--- src/rtl/stg2if_pkg.sv ---
// Shared sizes for the instruction-fetch stage: address, instruction and
// the {pc, instr, valid} fetch-bundle widths.
package stg2if_pkg;
    localparam int unsigned SIZE_ADDR = 24;
    localparam int unsigned HBIT_ADDR = SIZE_ADDR - 1;
    localparam int unsigned SIZE_DATA = 32;
    localparam int unsigned HBIT_DATA = SIZE_DATA - 1;
    localparam int unsigned SIZE_IFB  = SIZE_ADDR + SIZE_DATA + 1;
    localparam int unsigned PERF_W    = 32;
endpackage

--- src/rtl/stg2if_skid.sv ---
// Generic 1-entry skid/hold register pair. Bit 0 of each bundle is its valid
// flag; i_clr drops both valids while leaving the data fields stale.
module stg2if_skid #(
    parameter int unsigned W = 8
) (
    input  logic         i_clk,
    input  logic         i_rst_n,
    input  logic         i_clr,
    input  logic         i_stall,
    input  logic [W-1:0] i_data,
    output logic [W-1:0] o_data,
    output logic         o_full
);
    logic [W-1:0] r_o;
    logic [W-1:0] r_s;
    logic [W-1:0] w_o_nxt;
    logic [W-1:0] w_s_nxt;

    always_comb begin
        w_o_nxt = r_o;
        w_s_nxt = r_s;
        if (i_clr) begin
            w_o_nxt[0] = 1'b0;
            w_s_nxt[0] = 1'b0;
        end else if (!i_stall) begin
            // A held skid entry drains first; upstream is frozen meanwhile.
            if (r_s[0]) begin
                w_o_nxt    = r_s;
                w_s_nxt[0] = 1'b0;
            end else begin
                w_o_nxt = i_data;
            end
        end else if (!r_o[0]) begin
            w_o_nxt = i_data;
        end else if (!r_s[0] && i_data[0]) begin
            w_s_nxt = i_data;
        end
    end

    always_ff @(posedge i_clk or negedge i_rst_n) begin
        if (!i_rst_n) begin
            r_o <= '0;
            r_s <= '0;
        end else begin
            r_o <= w_o_nxt;
            r_s <= w_s_nxt;
        end
    end

    assign o_data = r_o;
    assign o_full = r_s[0];
endmodule

--- src/rtl/stg2if.sv ---
// Instruction-fetch stage: registers {pc, instr, valid} toward decode with a
// one-entry skid. Optional bubble counter enabled by `define STG2IF_PERF_EN.
module stg2if
    import stg2if_pkg::*;
#(
    parameter int unsigned ADDR_W  = SIZE_ADDR,
    parameter int unsigned INSTR_W = SIZE_DATA
) (
    input  logic               iw_clk,
    input  logic               iw_rst_n,
    input  logic [ADDR_W-1:0]  iw_pc,
    input  logic               iw_ia_valid,
    input  logic [INSTR_W-1:0] iw_mem_data,
    input  logic               iw_stall,
    input  logic               iw_flush,
    output logic [ADDR_W-1:0]  ow_pc,
    output logic [INSTR_W-1:0] ow_instr,
    output logic               ow_if_valid,
    output logic               ow_stall_up
`ifdef STG2IF_PERF_EN
    ,
    output logic [PERF_W-1:0]  ow_bubble_cnt
`endif
);
    localparam int unsigned IFB_W = ADDR_W + INSTR_W + 1;

    logic [IFB_W-1:0] w_in_bundle;
    logic [IFB_W-1:0] w_out_bundle;
    logic             w_s_full;

    assign w_in_bundle = {iw_pc, iw_mem_data, iw_ia_valid};

    stg2if_skid #(
        .W (IFB_W)
    ) u_skid (
        .i_clk   (iw_clk),
        .i_rst_n (iw_rst_n),
        .i_clr   (iw_flush),
        .i_stall (iw_stall),
        .i_data  (w_in_bundle),
        .o_data  (w_out_bundle),
        .o_full  (w_s_full)
    );

    assign {ow_pc, ow_instr, ow_if_valid} = w_out_bundle;
    assign ow_stall_up = w_s_full;

`ifdef STG2IF_PERF_EN
    logic              w_nxt_v;
    logic              w_bubble;
    logic [PERF_W-1:0] r_bubble_cnt;

    // Post-update output valid, reconstructed from the skid priority rules.
    assign w_nxt_v  = !iw_flush && (!iw_stall ? (w_s_full | iw_ia_valid)
                                              : (ow_if_valid | iw_ia_valid));
    assign w_bubble = !w_nxt_v || (iw_stall && ow_if_valid);

    always_ff @(posedge iw_clk or negedge iw_rst_n) begin
        if (!iw_rst_n) begin
            r_bubble_cnt <= '0;
        end else if (w_bubble && (r_bubble_cnt != '1)) begin
            r_bubble_cnt <= r_bubble_cnt + 1'b1;
        end
    end

    assign ow_bubble_cnt = r_bubble_cnt;
`endif
endmodule

--- config.mk ---
export PLATFORM = asap7
export DESIGN_NAME = stg2if
export DESIGN_NICKNAME = d
export VERILOG_FILES = /design/src/rtl/stg2if_pkg.sv /design/src/rtl/stg2if_skid.sv /design/src/rtl/stg2if.sv
export SDC_FILE = /design/constraint.sdc
export NUM_CORES = 1
export LEC_CHECK = 0
export BUFFER_PORTS_ARGS = -buffer_cell BUFx2_ASAP7_75t_R
export CAP_MARGIN = 20
export CORE_MARGIN = 2.5
export CORE_UTILIZATION = 52
export CORNER = TC
export DETAILED_ROUTE_END_ITERATION = 7
export GPL_TIMING_DRIVEN = 1
export MAX_ROUTING_LAYER = M5
export PLACE_DENSITY = 0.74
export SETUP_SLACK_MARGIN = 10.0
export SLEW_MARGIN = 0
export SYNTH_ARGS = -nofsm -noshare
export SYNTH_HDL_FRONTEND = slang
export SYNTH_HIERARCHICAL = 1
export SYNTH_MINIMUM_KEEP_SIZE = 0
export SYNTH_SLANG_ARGS = --single-unit
--- constraint.sdc ---
# times in ps, capacitances in fF
create_clock -name iw_clk -period 200 [get_ports iw_clk]
set_input_delay 50 -clock iw_clk [delete_from_list [all_inputs] [get_ports iw_clk]]
set_output_delay 50 -clock iw_clk [all_outputs]
set_load 3 [all_outputs]
--- asap7_excerpts/config.mk ---
# Excerpt of asap7/config.mk
# The design's config.mk overrides what is set with ?=.
export DONT_USE_CELLS          = *x1p*_ASAP7* *xp*_ASAP7*
export DONT_USE_CELLS          += SDF* ICG*
export IO_PLACER_H             ?= M4
export IO_PLACER_V             ?= M5
export PLACE_DENSITY ?= 0.60
export MIN_ROUTING_LAYER       ?= M2
export MIN_CLK_ROUTING_LAYER   ?= M4
export MAX_ROUTING_LAYER       ?= M7
--- asap7_excerpts/tech.lef ---
# Excerpt of asap7/lef/asap7_tech_1x_201209.lef
LAYER M1
  TYPE ROUTING ;
  DIRECTION VERTICAL ;
  PITCH 0.036 ;
  WIDTH 0.018 ;
END M1
LAYER M2
  TYPE ROUTING ;
  DIRECTION HORIZONTAL ;
  WIDTH 0.018 ;
  PITCH 0.045 0.036 ;
END M2
LAYER M3
  TYPE ROUTING ;
  DIRECTION VERTICAL ;
  PITCH 0.036 ;
  WIDTH 0.018 ;
END M3
LAYER M4
  TYPE ROUTING ;
  DIRECTION HORIZONTAL ;
  PITCH 0.048 ;
  WIDTH 0.024 ;
END M4
LAYER M5
  TYPE ROUTING ;
  DIRECTION VERTICAL ;
  PITCH 0.048 ;
  WIDTH 0.024 ;
END M5
LAYER M6
  TYPE ROUTING ;
  DIRECTION HORIZONTAL ;
  PITCH 0.064 ;
  WIDTH 0.032 ;
END M6
LAYER M7
  TYPE ROUTING ;
  DIRECTION VERTICAL ;
  PITCH 0.064 ;
  WIDTH 0.032 ;
  TYPE ROUTING ;
  DIRECTION VERTICAL ;
END M7
# Excerpt of asap7/lef/asap7sc7p5t_28_R_1x_220121a.lef
SITE asap7sc7p5t
  CLASS CORE ;
  SIZE 0.054 BY 0.270 ;
END asap7sc7p5t
--- asap7_excerpts/setRC.tcl ---
# Excerpt of asap7/setRC.tcl
# Resistance in kohm and capacitance in fF, per um of wire. Final timing uses extracted values instead.
set_layer_rc -layer M2 -resistance 4.62311E-02 -capacitance 1.84542E-01
set_layer_rc -layer M3 -resistance 3.63251E-02 -capacitance 1.53955E-01
set_layer_rc -layer M4 -resistance 2.03083E-02 -capacitance 1.89434E-01
set_layer_rc -layer M5 -resistance 1.93005E-02 -capacitance 1.71593E-01
set_layer_rc -layer M6 -resistance 1.18619E-02 -capacitance 1.76146E-01
set_layer_rc -layer M7 -resistance 1.25311E-02 -capacitance 1.47030E-01
set_wire_rc -signal -resistance 3.23151E-02 -capacitance 1.73323E-01
set_wire_rc -clock -resistance 5.13971E-02 -capacitance 1.44549E-01
--- asap7_excerpts/cells.lib ---
/* Parts of the Liberty data used for synthesis and timing (excerpt, values as in the source). It
   holds, for a selection of cell families, the type with the most total area after synthesis of the
   first run. It also covers part of the worst setup path after synthesis of the first run. Some of
   that path's arcs have their delay table, in full. The other tables are samples, cut to their
   first index points. All files have the units and conditions of the first. Everything else is left
   out. */
/* asap7/lib/NLDM/asap7sc7p5t_INVBUF_RVT_TT_nldm_220122.lib.gz */
library (asap7sc7p5t_INVBUF_RVT_TT_nldm_211120) {
  delay_model : table_lookup;
  capacitive_load_unit (1,ff);
  leakage_power_unit : "1pW";
  time_unit : "1ps";
  voltage_unit : "1V";
  nom_temperature : 25;
  nom_voltage : 0.7;
  operating_conditions (PVT_0P7V_25C) {
    process : 1;
    temperature : 25;
    voltage : 0.7;
  }
  lu_table_template (delay_template_7x7_x1) {
    variable_1 : input_net_transition;
    variable_2 : total_output_net_capacitance;
  }
  cell (BUFx6f_ASAP7_75t_R) {
    area : 0.1458;
    pin (Y) {
      direction : output;
      function : "A";
      timing () {
        related_pin : "A";
        timing_sense : positive_unate;
        timing_type : combinational;
        cell_rise (delay_template_7x7_x1) {
          index_1 ("5, 10, 20, 40, 80, 160, 320");
          index_2 ("2.88, 5.76, 11.52, 23.04, 46.08, 92.16, 184.32");
          values ( \
            "14.6889, 17.1104, 21.3629, 29.3102, 44.8283, 75.684, 137.297", \
            "16.4199, 18.8364, 23.095, 31.0416, 46.5694, 77.4367, 139.047", \
            "19.7255, 22.1322, 26.3731, 34.3126, 49.7557, 80.5637, 142.182", \
            "24.7103, 27.1907, 31.4782, 39.4574, 54.9336, 85.8037, 147.427", \
            "31.5073, 34.1041, 38.4662, 46.4557, 61.9693, 92.7839, 154.335", \
            "40.4254, 43.3018, 47.886, 55.9021, 71.342, 102.21, 164.215", \
            "51.7087, 55.0676, 60.1395, 68.4044, 83.7605, 114.497, 176.085" \
          );
        }
      }
    }
    pin (A) {
      direction : input;
      capacitance : 1.20287;
    }
  }
  cell (INVx2_ASAP7_75t_R) {
    area : 0.05832;
    pin (Y) {
      direction : output;
      function : "!A";
      timing () {
        related_pin : "A";
        timing_sense : negative_unate;
        timing_type : combinational;
        cell_rise (delay_template_7x7_x1) {
          index_1 ("5, 10, 20, 40, 80, 160, 320");
          index_2 ("1.44, 2.88, 5.76, 11.52, 23.04, 46.08, 92.16");
          values ( \
            "6.49347, 9.41474, 15.2047, 26.5584, 49.3146, 94.8683, 185.85", \
            "8.27935, 11.1874, 16.9408, 28.3718, 51.0889, 96.5722, 187.521", \
            "11.0707, 14.8192, 20.7805, 32.1129, 54.7735, 100.292, 191.147", \
            "14.8689, 20.0835, 27.8112, 39.6002, 62.1793, 107.58, 198.812", \
            "20.0249, 27.2426, 38.1003, 53.869, 77.4781, 122.866, 213.88", \
            "27.0267, 36.9854, 52.263, 74.0819, 105.708, 153.744, 243.782", \
            "36.7686, 50.5268, 71.2707, 101.886, 145.512, 209.626, 305.512" \
          );
        }
      }
    }
    pin (A) {
      direction : input;
      capacitance : 1.19281;
    }
  }
}
/* asap7/lib/NLDM/asap7sc7p5t_OA_RVT_TT_nldm_211120.lib.gz */
library (asap7sc7p5t_OA_RVT_TT_nldm_211120) {
  cell (OA211x2_ASAP7_75t_R) {
    area : 0.11664;
    leakage_power () {
      value : 158.446;
    }
    pin (Y) {
      direction : output;
      function : "(A1 * B * C) + (A2 * B * C)";
    }
    pin (A1) {
      direction : input;
      capacitance : 0.488092;
    }
    pin (A2) {
      direction : input;
      capacitance : 0.516908;
    }
    pin (B) {
      direction : input;
      capacitance : 0.393812;
    }
    pin (C) {
      direction : input;
      capacitance : 0.404454;
    }
  }
}
/* asap7/lib/NLDM/asap7sc7p5t_SEQ_RVT_TT_nldm_220123.lib */
library (asap7sc7p5t_SEQ_RVT_TT_nldm_220123) {
  power_lut_template (passive_power_template_7x1) {
    variable_1 : input_transition_time;
  }
  cell (DFFASRHQNx1_ASAP7_75t_R) {
    area : 0.37908;
    leakage_power () {
      value : 288.555;
    }
    pin (QN) {
      direction : output;
      function : "IQN";
    }
    pin (CLK) {
      direction : input;
      capacitance : 0.462899;
      internal_power () {
        when : "(!D * !RESETN * !SETN * !QN)";
        rise_power (passive_power_template_7x1) {
          index_1 ("5, 10, 20");
          values ( \
            "0.267014, 0.264108, 0.259228" \
          );
        }
      }
    }
    pin (D) {
      direction : input;
      capacitance : 0.561679;
    }
    pin (RESETN) {
      direction : input;
      capacitance : 0.73979;
    }
    pin (SETN) {
      direction : input;
      capacitance : 1.07945;
    }
    ff (IQN,IQNN) {
      clear : "!SETN";
      clocked_on : "CLK";
      next_state : "!D";
      preset : "!RESETN";
    }
  }
}
/* asap7/lib/NLDM/asap7sc7p5t_SIMPLE_RVT_TT_nldm_211120.lib.gz */
library (asap7sc7p5t_SIMPLE_RVT_TT_nldm_211120) {
  power_lut_template (power_template_7x7_x1) {
    variable_1 : input_transition_time;
    variable_2 : total_output_net_capacitance;
  }
  cell (OR3x1_ASAP7_75t_R) {
    area : 0.08748;
    leakage_power () {
      value : 98.7865;
    }
    pin (Y) {
      direction : output;
      function : "(A) + (B) + (C)";
      internal_power () {
        related_pin : "C";
        rise_power (power_template_7x7_x1) {
          index_1 ("5, 10, 20");
          index_2 ("0.72, 1.44, 2.88");
          values ( \
            "0.0965984, 0.10064, 0.104127", \
            "0.0930368, 0.0970033, 0.101123", \
            "0.0893297, 0.0924312, 0.0958207" \
          );
        }
      }
    }
    pin (A) {
      direction : input;
      capacitance : 0.591509;
    }
    pin (B) {
      direction : input;
      capacitance : 0.553062;
    }
    pin (C) {
      direction : input;
      capacitance : 0.553348;
    }
  }
}
Cells and area after synthesis of the first run, for the excerpt's cell types
{"cell_type": "DFFASRHQNx1", "n": 114, "total_area_um2": 43.215}
{"cell_type": "OR3x1", "n": 110, "total_area_um2": 9.623}
{"cell_type": "OA211x2", "n": 55, "total_area_um2": 6.415}
{"cell_type": "BUFx6f", "n": 12, "total_area_um2": 1.750}
{"cell_type": "INVx2", "n": 3, "total_area_um2": 0.175}
{"cell_type": "other types (15)", "n": 403, "total_area_um2": 33.417}
{"cell_type": "all cells", "n": 697, "total_area_um2": 94.595}

Worst setup path after synthesis of the first run, arc by arc
OpenSTA, ideal clock, no wires.
{"block": "synth_path_start", "kind": "reg-to-reg", "launch_clk_at_ps": 0.0}
{"cell_type": "DFFASRHQNx1", "pins": "CLK->QN", "edges": "rise->fall", "in_slew_ps": 0.0, "fanout": 5, "load_fF": 3.77, "arc_delay_ps": 69.6, "t_out_ps": 69.6}
{"cell_type": "INVx2", "pins": "A->Y", "edges": "fall->rise", "in_slew_ps": 43.8, "fanout": 2, "load_fF": 3.47, "arc_delay_ps": 22.4, "t_out_ps": 92.0}
{"cell_type": "AND5x1", "pins": "B->Y", "edges": "rise->rise", "in_slew_ps": 25.9, "fanout": 3, "load_fF": 2.27, "arc_delay_ps": 47.6, "t_out_ps": 139.6}
{"cell_type": "BUFx6f", "pins": "A->Y", "edges": "rise->rise", "in_slew_ps": 30.3, "fanout": 10, "load_fF": 7.60, "arc_delay_ps": 26.1, "t_out_ps": 165.8}
{"cell_type": "BUFx6f", "pins": "A->Y", "edges": "rise->rise", "in_slew_ps": 15.9, "fanout": 10, "load_fF": 5.84, "arc_delay_ps": 20.9, "t_out_ps": 186.6}
{"cell_type": "OA21x2", "pins": "A2->Y", "edges": "rise->rise", "in_slew_ps": 13.0, "fanout": 1, "load_fF": 0.56, "arc_delay_ps": 20.6, "t_out_ps": 207.2}
{"block": "synth_path_end", "arrival_ps": 207.2, "required_time_ps": 181.2, "slack_ps": -26.0}

==> results.yml, run 1 <==
layout:
  utilization: 0.729
  n_fill_cell: 828
  antennaDiodeCount: 0
  final_cells: 1116
  nets: 1067
  final_layout_size_suffix_gt1_frac: 0.448
  area_growth_pct: 37.1
power_and_ir_drop:
  internal-power_uw: 1670
  clkPwrFrac: 0.337
  irDropWorstVdd_uv: 6070
  p_switching_uw: 669
  p_sw_frac: 0.285
  p_leak_uw: 0.108
  comb_power_share: 0.292
  total_power_uw: 2340
  powerDensity_nw_per_um2: 18100
  p_seq_frac: 0.371
synthesis:
  synth_compound_gate_area_share: 0.134
  async_flop_share: 1.00
  synth_most_common_cell: "DFFASRHQNx1"
  synth.cell_area_sq_um: 94.6
  yosysSeqAreaShare: 0.457
  synthAdderAreaFrac: 0
  synth_top_cell_by_area: "DFFASRHQNx1"
  synth_seq_cells: 114
  yosys_warnings: 33
  synth_top_area_frac: 0.457
  synth_comb_area_leader: "simple AND/OR/NAND/NOR gates"
  synthTopCellsByArea: "DFFASRHQNx1 46%, OR3x1 10%, OR5x1 6.9%"
  postSynthAreaPerCell_sq_um: 0.136
  ys_top_cells_by_count: "114 x DFFASRHQNx1, 113 x INVx1, 110 x OR3x1, 60 x OA21x2"
  synth_ff_type: "DFFASRHQNx1"
  synth_xor_area_frac: 0
  synth.distinct_cells: 20
  synth-simple-area-share: 0.281
  syn_inst: 697
placement:
  post-dp-hpwl_mm: 1.62
  gp_congestion: 0.595
  io_buffers: 118
  dpl.cell_count: 999
clocking:
  cts_root_buffer: "BUFx4"
  clkTransAtPathRegs_ps: 13
  htree_levels: 4
  cts_tree: "done"
  clock_latency_ps: 82
  clock-sinks: 114
  numCtsBuffers: 17
  cts.path.max_buffers: 2
drt:
  dr.first_iter.drc_count: 242
  wirelength_mm: 2.71
  num_vias: 8061
  firstDrtPassIters: 4
  routedWlPerCell_um: 2.42
  drc: 0
  antenna_left: 0
  vias_per_cell: 7.22
sta:
  worstMarginPinSlew_ps: 106
  finalCriticalPeriod_ps: 264
  whs_ps: 5.02
  slew_violations: 0
  finalCritPeriodShare: 1.32
  fin_worst_skew_ps: 4.27
  rsz0062_at_grt: "true"
  slew_headroom: 0.668
  setup_violations: 172
  finalHoldViolCount: 0
  fin_tns_setup_ps: -7002
  clock.fmax_mhz: 3790
  timing.final.ws_setup_ps: -64.0
die:
  ios: 119
  die_w_um: 18.5
  coreArea_sq_um: 178
  start_util: 0.532
  die_y_um: 18.5
  die_area_sq_um: 342
  rows: 49
setup_path:
  crit_path_max_fanout: 8
  crit_arrival_ps: 338
  r2r_end: "u_skid/r_s[51]"
  critPathCaptureType: "flip-flop"
  rr_worst_depth: 8
  worstSetupPathType: "reg -> reg"
  r2r-start: "u_skid/r_s[0]"
  cp_data_required_time_ps: 274
  startpoint_type: "flip-flop"
  ff2ff_setup_slack_ps: -64
grt:
  overflow: 0
  grt_max_degree: 57
  grt_pass1_vias: 7386
  grtUsageTotal: 0.119
  grt_pass1_wl_mm: 4.01
run_status:
  status: "complete, but fails checks"
  violations: "setup timing"
hold_path:
  min-delay-path-class: "in -> async"
job:
  max-cap-violations: 0
-- state kept, by name, indices dropped and copies added (netlist names) --
signal / flops
u_skid/o_data: 57
u_skid/r_s: 57
-- cell usage in the layout (no fill, tap or decap), types with 2 or more instances in the layout --
master,synthesis,layout
DFFASRHQNx1,114,114
TIEHIx1,1,114
BUFx3,8,113
INVx1,113,111
OR3x1,110,110
BUFx2,40,68
OA21x2,60,60
NOR2x1,56,56
OR5x1,56,56
OA211x2,55,55
BUFx6f,12,42
AND2x4,0,34
AND2x2,56,22
BUFx10,0,21
BUFx12f,6,21
BUFx4f,0,5
INVx2,3,4
BUFx8,0,2
NAND2x2,0,2
-- repair_timing --
action                                  4_1_cts  5_1_grt
hold endpoints to repair                     14        0
endpoints found under the setup margin      172      172
hold buffers                                  3        0
resized for setup                           160       33
pin swaps                                    32       73
gates cloned                                 24        2
setup buffers                                34       28
-- worst max-delay path, stage by stage, from the launching register on --
cell and delay, ps:
DFFASRHQNx1 59, BUFx3 25, BUFx4f 20, BUFx6f 20, NAND2x2 16, BUFx6f 25
BUFx12f 18, OR5x1 48, OA21x2 20
-- power groups by stage --
stage / logic (uW) / clock network (uW) / registers, uW
4_1_cts: 639 / 792 / 867
2_1_floorplan: 412 / 0 / 870
5_1_grt: 710 / 817 / 875
6_report: 684 / 791 / 869
3_5_place_dp: 544 / 0 / 879
3_3_place_gp: 536 / 0 / 877
-- worst max-delay path by stage --
stage	startpoint	to	slack [ps]	depth (start not counted)
6_report	u_skid/r_s[0]	u_skid/r_s[51]	-64	8
3_5_place_dp	u_skid/o_data[0]	u_skid/o_data[42]	-27	4
2_1_floorplan	u_skid/r_s[0]	u_skid/o_data[16]	-22	5
4_1_cts	u_skid/r_s[0]	ow_stall_up	-64	4
5_1_grt	u_skid/r_s[0]	ow_stall_up	-74	4
3_3_place_gp	u_skid/o_data[0]	u_skid/o_data[41]	-22	4
-- logic make-up (layout without fill, tap and decap cells) --
group | count (synthesis) | count (layout)
and+or+nand+nor | 284 | 284
buffers and inverters | 182 | 390
other | 1 | 114
AOI/OAI and AO/OA | 116 | 116
DFF | 114 | 114
-- metrics by stage --
| stage | area (sq um) | setup slack, ps |
|---|---|---|
| 4_1_cts | 125 | -64.0 |
| 5_1_grt | 130 | -74.1 |
| 2_1_floorplan | 101 | -21.8 |
| 6_report | 130 | -64.0 |
| 3_5_place_dp | 110 | -26.7 |
| 3_3_place_gp | 110 | -21.9 |
-- routing by layer --
metal / global-route usage / wire, um
M7: - / 0
M6: - / 0
M5: 0.0306 / 113
M2: 0.187 / 873
M4: 0.0398 / 358
M3: 0.188 / 1360
-- layout make-up --
cell class	instances	area (sq um)	share of cell area
Timing Repair Buffer	243	26.6	0.205
Clock buffer	30	5.18	0.0399
Tap cell	98	2.86	0.0220
Tie cell	114	4.99	0.0384
Inverter	116	5.19	0.0400
Sequential cell	114	43.2	0.333
Clock inverter	1	0.0875	0.000675
Multi-Input combinational cell	400	41.6	0.320
Power figures use the tool's default switching activity.
==> inputs of run 2 (changes only) <==
--- a/config.mk
+++ b/config.mk
@@ -12,6 +12,7 @@
 export CORNER = TC
 export DETAILED_ROUTE_END_ITERATION = 7
 export GPL_TIMING_DRIVEN = 1
+export HOLD_SLACK_MARGIN = 15.0
 export MAX_ROUTING_LAYER = M5
 export PLACE_DENSITY = 0.74
 export SETUP_SLACK_MARGIN = 10.0
==> results.yml, run 2 (synthesis results as in run 1) <==
run_status:
  status: "complete, but fails checks"
  violations: "setup timing"
layout:
  n_fill_cell: 825
  final_cells: 1118
  final_layout_size_suffix_gt1_frac: 0.449
  area_growth_pct: 37.3
  final_cell_mix: "114 x DFFASRHQNx1, 114 x TIEHIx1, 113 x BUFx3"
  nets: 1069
  antennaDiodeCount: 0
drt:
  antenna_left: 0
  dr.first_iter.drc_count: 209
  wl_m2_um: 868
  firstDrtPassIters: 4
  dr_wl_m3_mm: 1.36
  routedWlPerCell_um: 2.42
  m4_length_um: 360
  vias_per_cell: 7.17
  num_vias: 8021
  wirelength_mm: 2.70
  drc: 0
clocking:
  clkTransAtPathRegs_ps: 13
  clock-sinks: 114
  clock_latency_ps: 82
  cts.path.max_buffers: 2
  cts_root_buffer: "BUFx4"
  cts_tree: "done"
  numCtsBuffers: 17
  htree_levels: 4
setup_path:
  critPathBufInv: 5
  crit_path_max_fanout: 8
  crit_slowest_cell: "DFFASRHQNx1"
  worstSetupPathType: "reg -> reg"
  cp_data_required_time_ps: 274
  crit_arrival_ps: 338
  cpLargestDelayFamily: "buffers and inverters"
  startpoint_type: "flip-flop"
  max_stage_delay_ps: 59
  critPathCaptureType: "flip-flop"
  path_cells: "BUFx3 -> BUFx4f -> BUFx6f -> NAND2x2 -> BUFx6f -> BUFx12f -> OR5x1 -> OA21x2"
  crit_top_cell: "BUFx6f"
sta:
  finalCritPeriodShare: 1.32
  finalHoldViolCount: 0
  finalCriticalPeriod_ps: 264
  fin_worst_skew_ps: 4.26
  rsz0062_at_grt: "true"
  slew_headroom: 0.672
  timing.final.ws_setup_ps: -64.4
  worstMarginPinSlew_ps: 105
  slew_violations: 0
  fin_tns_setup_ps: -7006
  setup_violations: 172
  clock.fmax_mhz: 3780
power_and_ir_drop:
  p_seq_frac: 0.371
  clkPwrFrac: 0.337
  internal-power_uw: 1680
  comb_power_share: 0.292
  p_switching_uw: 669
  p_leak_uw: 0.108
  irDropWorstVdd_uv: 6080
  p_sw_frac: 0.285
  powerDensity_nw_per_um2: 18100
grt:
  overflow: 0
  grtUsageTotal: 0.119
  grt_pass1_wl_mm: 4.01
  grt_max_degree: 57
  grt_pass1_vias: 7398
die:
  rows: 49
  die_w_um: 18.5
  die_area_sq_um: 342
  coreArea_sq_um: 178
  ios: 119
  start_util: 0.532
  die_y_um: 18.5
job:
  max-cap-violations: 0
placement:
  io_buffers: 118
  gp_congestion: 0.595
  post-dp-hpwl_mm: 1.62
  dpl.cell_count: 999
hold_path:
  min-delay-path-class: "in -> async"
-- run 2: cell count changes in the layout (fill, tap and decap cells not counted) --
cell | before | now
BUFx2 | 68 | 70
-- run 2: cell type report --
cell class | instances | area, sq um | area share
well taps | 98 | 2.86 | 0.0220
inverters | 116 | 5.19 | 0.0400
multi-input cells | 400 | 41.6 | 0.320
repair buffers | 245 | 26.8 | 0.206
flip-flops and latches | 114 | 43.2 | 0.333
clock inverters | 1 | 0.0875 | 0.000674
tie cells | 114 | 4.99 | 0.0384
clock buffers | 30 | 5.18 | 0.0399
-- run 2: worst register-to-register path: stages (launching register included) --
cell and delay (ps):
DFFASRHQNx1 59, BUFx3 26, BUFx4f 20, BUFx6f 20, NAND2x2 17, BUFx6f 25, BUFx12f 19, OR5x1 51
OA21x2 20
-- run 2: metrics by stage --
step | utilization | worst slack, ps | hold WS [ps] | instance area, sq um | power (uW)
2_1_floorplan | - | -21.8 | 28.8 | 101 | 1280
3_3_place_gp | 0.617 | -21.9 | 55.0 | 110 | 1410
3_5_place_dp | 0.617 | -26.7 | 55.2 | 110 | 1420
4_1_cts | 0.706 | -64.0 | 15.2 | 126 | 2300
5_1_grt | 0.730 | -74.1 | 15.2 | 130 | 2400
6_report | 0.730 | -64.4 | 20.1 | 130 | 2340
-- run 2: final timing paths --
path	from	endpoint	slack, ps	cells past startpoint
worst max-delay path	u_skid/r_s[0]	u_skid/r_s[51]	-64	8
worst min-delay path	iw_rst_n	u_skid/o_data[47]	20	4
worst max register to register	u_skid/r_s[0]	u_skid/r_s[51]	-64	8
worst min register to register	u_skid/o_data[28]	u_skid/o_data[28]	74	2
max in group asynchronous	iw_rst_n	u_skid/r_s[25]	138	4
min in group iw_clk	iw_flush	u_skid/o_data[0]	20	4
-- run 2: timing repair --
item,in CTS,in global routing
gates cloned,24,2
hold endpoints to repair,62,0
setup buffers,34,28
gates resized for setup,160,33
pin swaps,32,74
hold buffers,5,0
setup endpoints to repair,172,172
-- run 2: power groups by stage --
stage	sequential, uW	clock, uW	combinational (uW)
after global routing	875	817	711
after global placement	877	0	536
final	869	791	685
after detailed placement	879	0	544
after floorplan	870	0	412
after CTS	867	792	640
-- run 2: routing by layer --
metal / GRT usage / vias to the layer above / part of all wire
M7: - / - / 0
M6: - / 0 / 0
M5: 0.0307 / 0 / 0.041
M4: 0.0400 / 100 / 0.13
M3: 0.189 / 737 / 0.50
M2: 0.187 / 4302 / 0.32
M1: - / 2882 / -
==> inputs of run 3 (changes only) <==
--- a/config.mk
+++ b/config.mk
@@ -8,13 +8,13 @@
 export BUFFER_PORTS_ARGS = -buffer_cell BUFx2_ASAP7_75t_R
 export CAP_MARGIN = 20
 export CORE_MARGIN = 2.5
-export CORE_UTILIZATION = 52
+export CORE_UTILIZATION = 62
 export CORNER = TC
 export DETAILED_ROUTE_END_ITERATION = 7
 export GPL_TIMING_DRIVEN = 1
 export HOLD_SLACK_MARGIN = 15.0
 export MAX_ROUTING_LAYER = M5
-export PLACE_DENSITY = 0.74
+export PLACE_DENSITY = 0.83
 export SETUP_SLACK_MARGIN = 10.0
 export SLEW_MARGIN = 0
 export SYNTH_ARGS = -nofsm -noshare
==> constraint.sdc (replaced) <==
# times in ps, capacitances in fF
create_clock -name iw_clk -period 320 [get_ports iw_clk]
set_input_delay 80 -clock iw_clk [delete_from_list [all_inputs] [get_ports iw_clk]]
set_output_delay 80 -clock iw_clk [all_outputs]
set_load 10 [all_outputs]
==> results.yml, run 3 (synthesis results as in run 1) <==
run_status:
  status: "finished, final reports clean"
drt:
  dr.first_iter.drc_count: 211
  firstDrtPassIters: 4
  drc: 0
  vias_per_cell: 7.22
  antenna_left: 0
  routedWlPerCell_um: 2.18
  num_vias: 7228
  wirelength_mm: 2.19
die:
  coreArea_sq_um: 150
  die_area_sq_um: 301
  rows: 45
  start_util: 0.632
  die_w_um: 17.4
  ios: 119
  die_y_um: 17.4
sta:
  fin_tns_setup_ps: 0
  finalCriticalPeriod_ps: 294
  fin_worst_skew_ps: 4.81
  clock.fmax_mhz: 3400
  rsz0062_at_grt: "false"
  worstMarginPinSlew_ps: 140
  timing.final.ws_setup_ps: 25.7
  slew_headroom: 0.563
  finalHoldViolCount: 0
  slew_violations: 0
  setup_violations: 0
  finalCritPeriodShare: 0.920
layout:
  multiInputGateArea_sq_um: 39.3
  final_layout_size_suffix_gt1_frac: 0.378
  nets: 959
  area_growth_pct: 17.3
  seqCellArea_sq_um: 43.2
  final_cell_mix: "120 x BUFx2, 114 x DFFASRHQNx1, 114 x TIEHIx1"
  mostFrequentLayoutCell: "BUFx2"
  n_fill_cell: 754
  antennaDiodeCount: 0
clocking:
  cts.path.max_buffers: 2
  htree_levels: 4
  cts_root_buffer: "BUFx4"
  numCtsBuffers: 17
  clkTransAtPathRegs_ps: 14
  clock-sinks: 114
  clock_latency_ps: 82
  cts_tree: "done"
grt:
  grtUsageTotal: 0.112
  grt_max_degree: 71
  grt_pass1_wl_mm: 3.42
  overflow: 0
  grt_pass1_vias: 6566
hold_path:
  min-delay-path-class: "in -> async"
placement:
  post-dp-hpwl_mm: 1.43
  io_buffers: 118
  pre_cts_ws_ps: 54.1
  gp_congestion: 0.581
setup_path:
  worstSetupPathType: "reg -> out"
  critPathCaptureType: "output pin"
  crit_slowest_cell: "DFFASRHQNx1"
  cp_data_required_time_ps: 240
  crit_path_max_fanout: 4
  ff2ff_setup_slack_ps: 43
  startpoint_type: "flip-flop"
  max_stage_delay_ps: 75
  crit_arrival_ps: 214
  path_cells: "INVx2 -> BUFx2"
power_and_ir_drop:
  irDropWorstVdd_uv: 4360
  total_power_uw: 1430
  p_leak_uw: 0.0749
  powerDensity_nw_per_um2: 12900
job:
  max-cap-violations: 0
[run 3: where the power goes]
group          internal, uW  switching (uW)
combinational           158             251
clock                   302             179
sequential              492            52.2
total                   952             483
[run 3: critical path, delay by kind of cell, from the launching register on]
kind	cells	cell delay, ps
flops	1	75
buf+inv	2	55
[run 3: final cells by class]
type                            count  share of cell area
Clock buffer                       25              0.0419
Tie cell                          114              0.0449
Sequential cell                   114               0.389
Multi-Input combinational cell    400               0.354
Timing Repair Buffer              135              0.0951
Clock inverter                      7             0.00473
Tap cell                           90              0.0237
Inverter                          116              0.0461
[run 3: per-layer routing]
metal	track usage	wire, um	vias to the layer above
M7	-	0	-
M6	-	0	0
M5	0.0289	97	0
M4	0.0388	310	77
M3	0.170	1060	626
M2	0.185	722	3862
M1	-	-	2663
[run 3: what timing repair did]
item | 4_1_cts | 5_1_grt
endpoints found under the setup margin | 1 | 0
hold buffers | 1 | 0
gates resized for setup | 0 | 0
setup buffers | 1 | 0
endpoints found under the hold margin | 9 | 0
[run 3: worst paths after layout]
path,from,endpoint,cells past startpoint
worst max-delay path,u_skid/o_data[0],ow_if_valid,2
worst min-delay path,iw_rst_n,u_skid/o_data[52],2
worst max register to register,u_skid/r_s[0],u_skid/o_data[45],5
worst min register to register,u_skid/o_data[28],u_skid/o_data[28],2
max in group asynchronous,iw_rst_n,u_skid/r_s[46],3
min in group iw_clk,iw_ia_valid,u_skid/o_data[0],2
[run 3: per-stage QoR]
step,area [sq um],utilization,hold slack (ps),instances
floorplan,99.5,-,58.8,810
global placement,106,0.706,72.8,967
detailed placement,106,0.706,73.7,967
CTS,111,0.742,24.8,1001
global route,111,0.742,22.2,1001
finish,111,0.742,20.9,1001
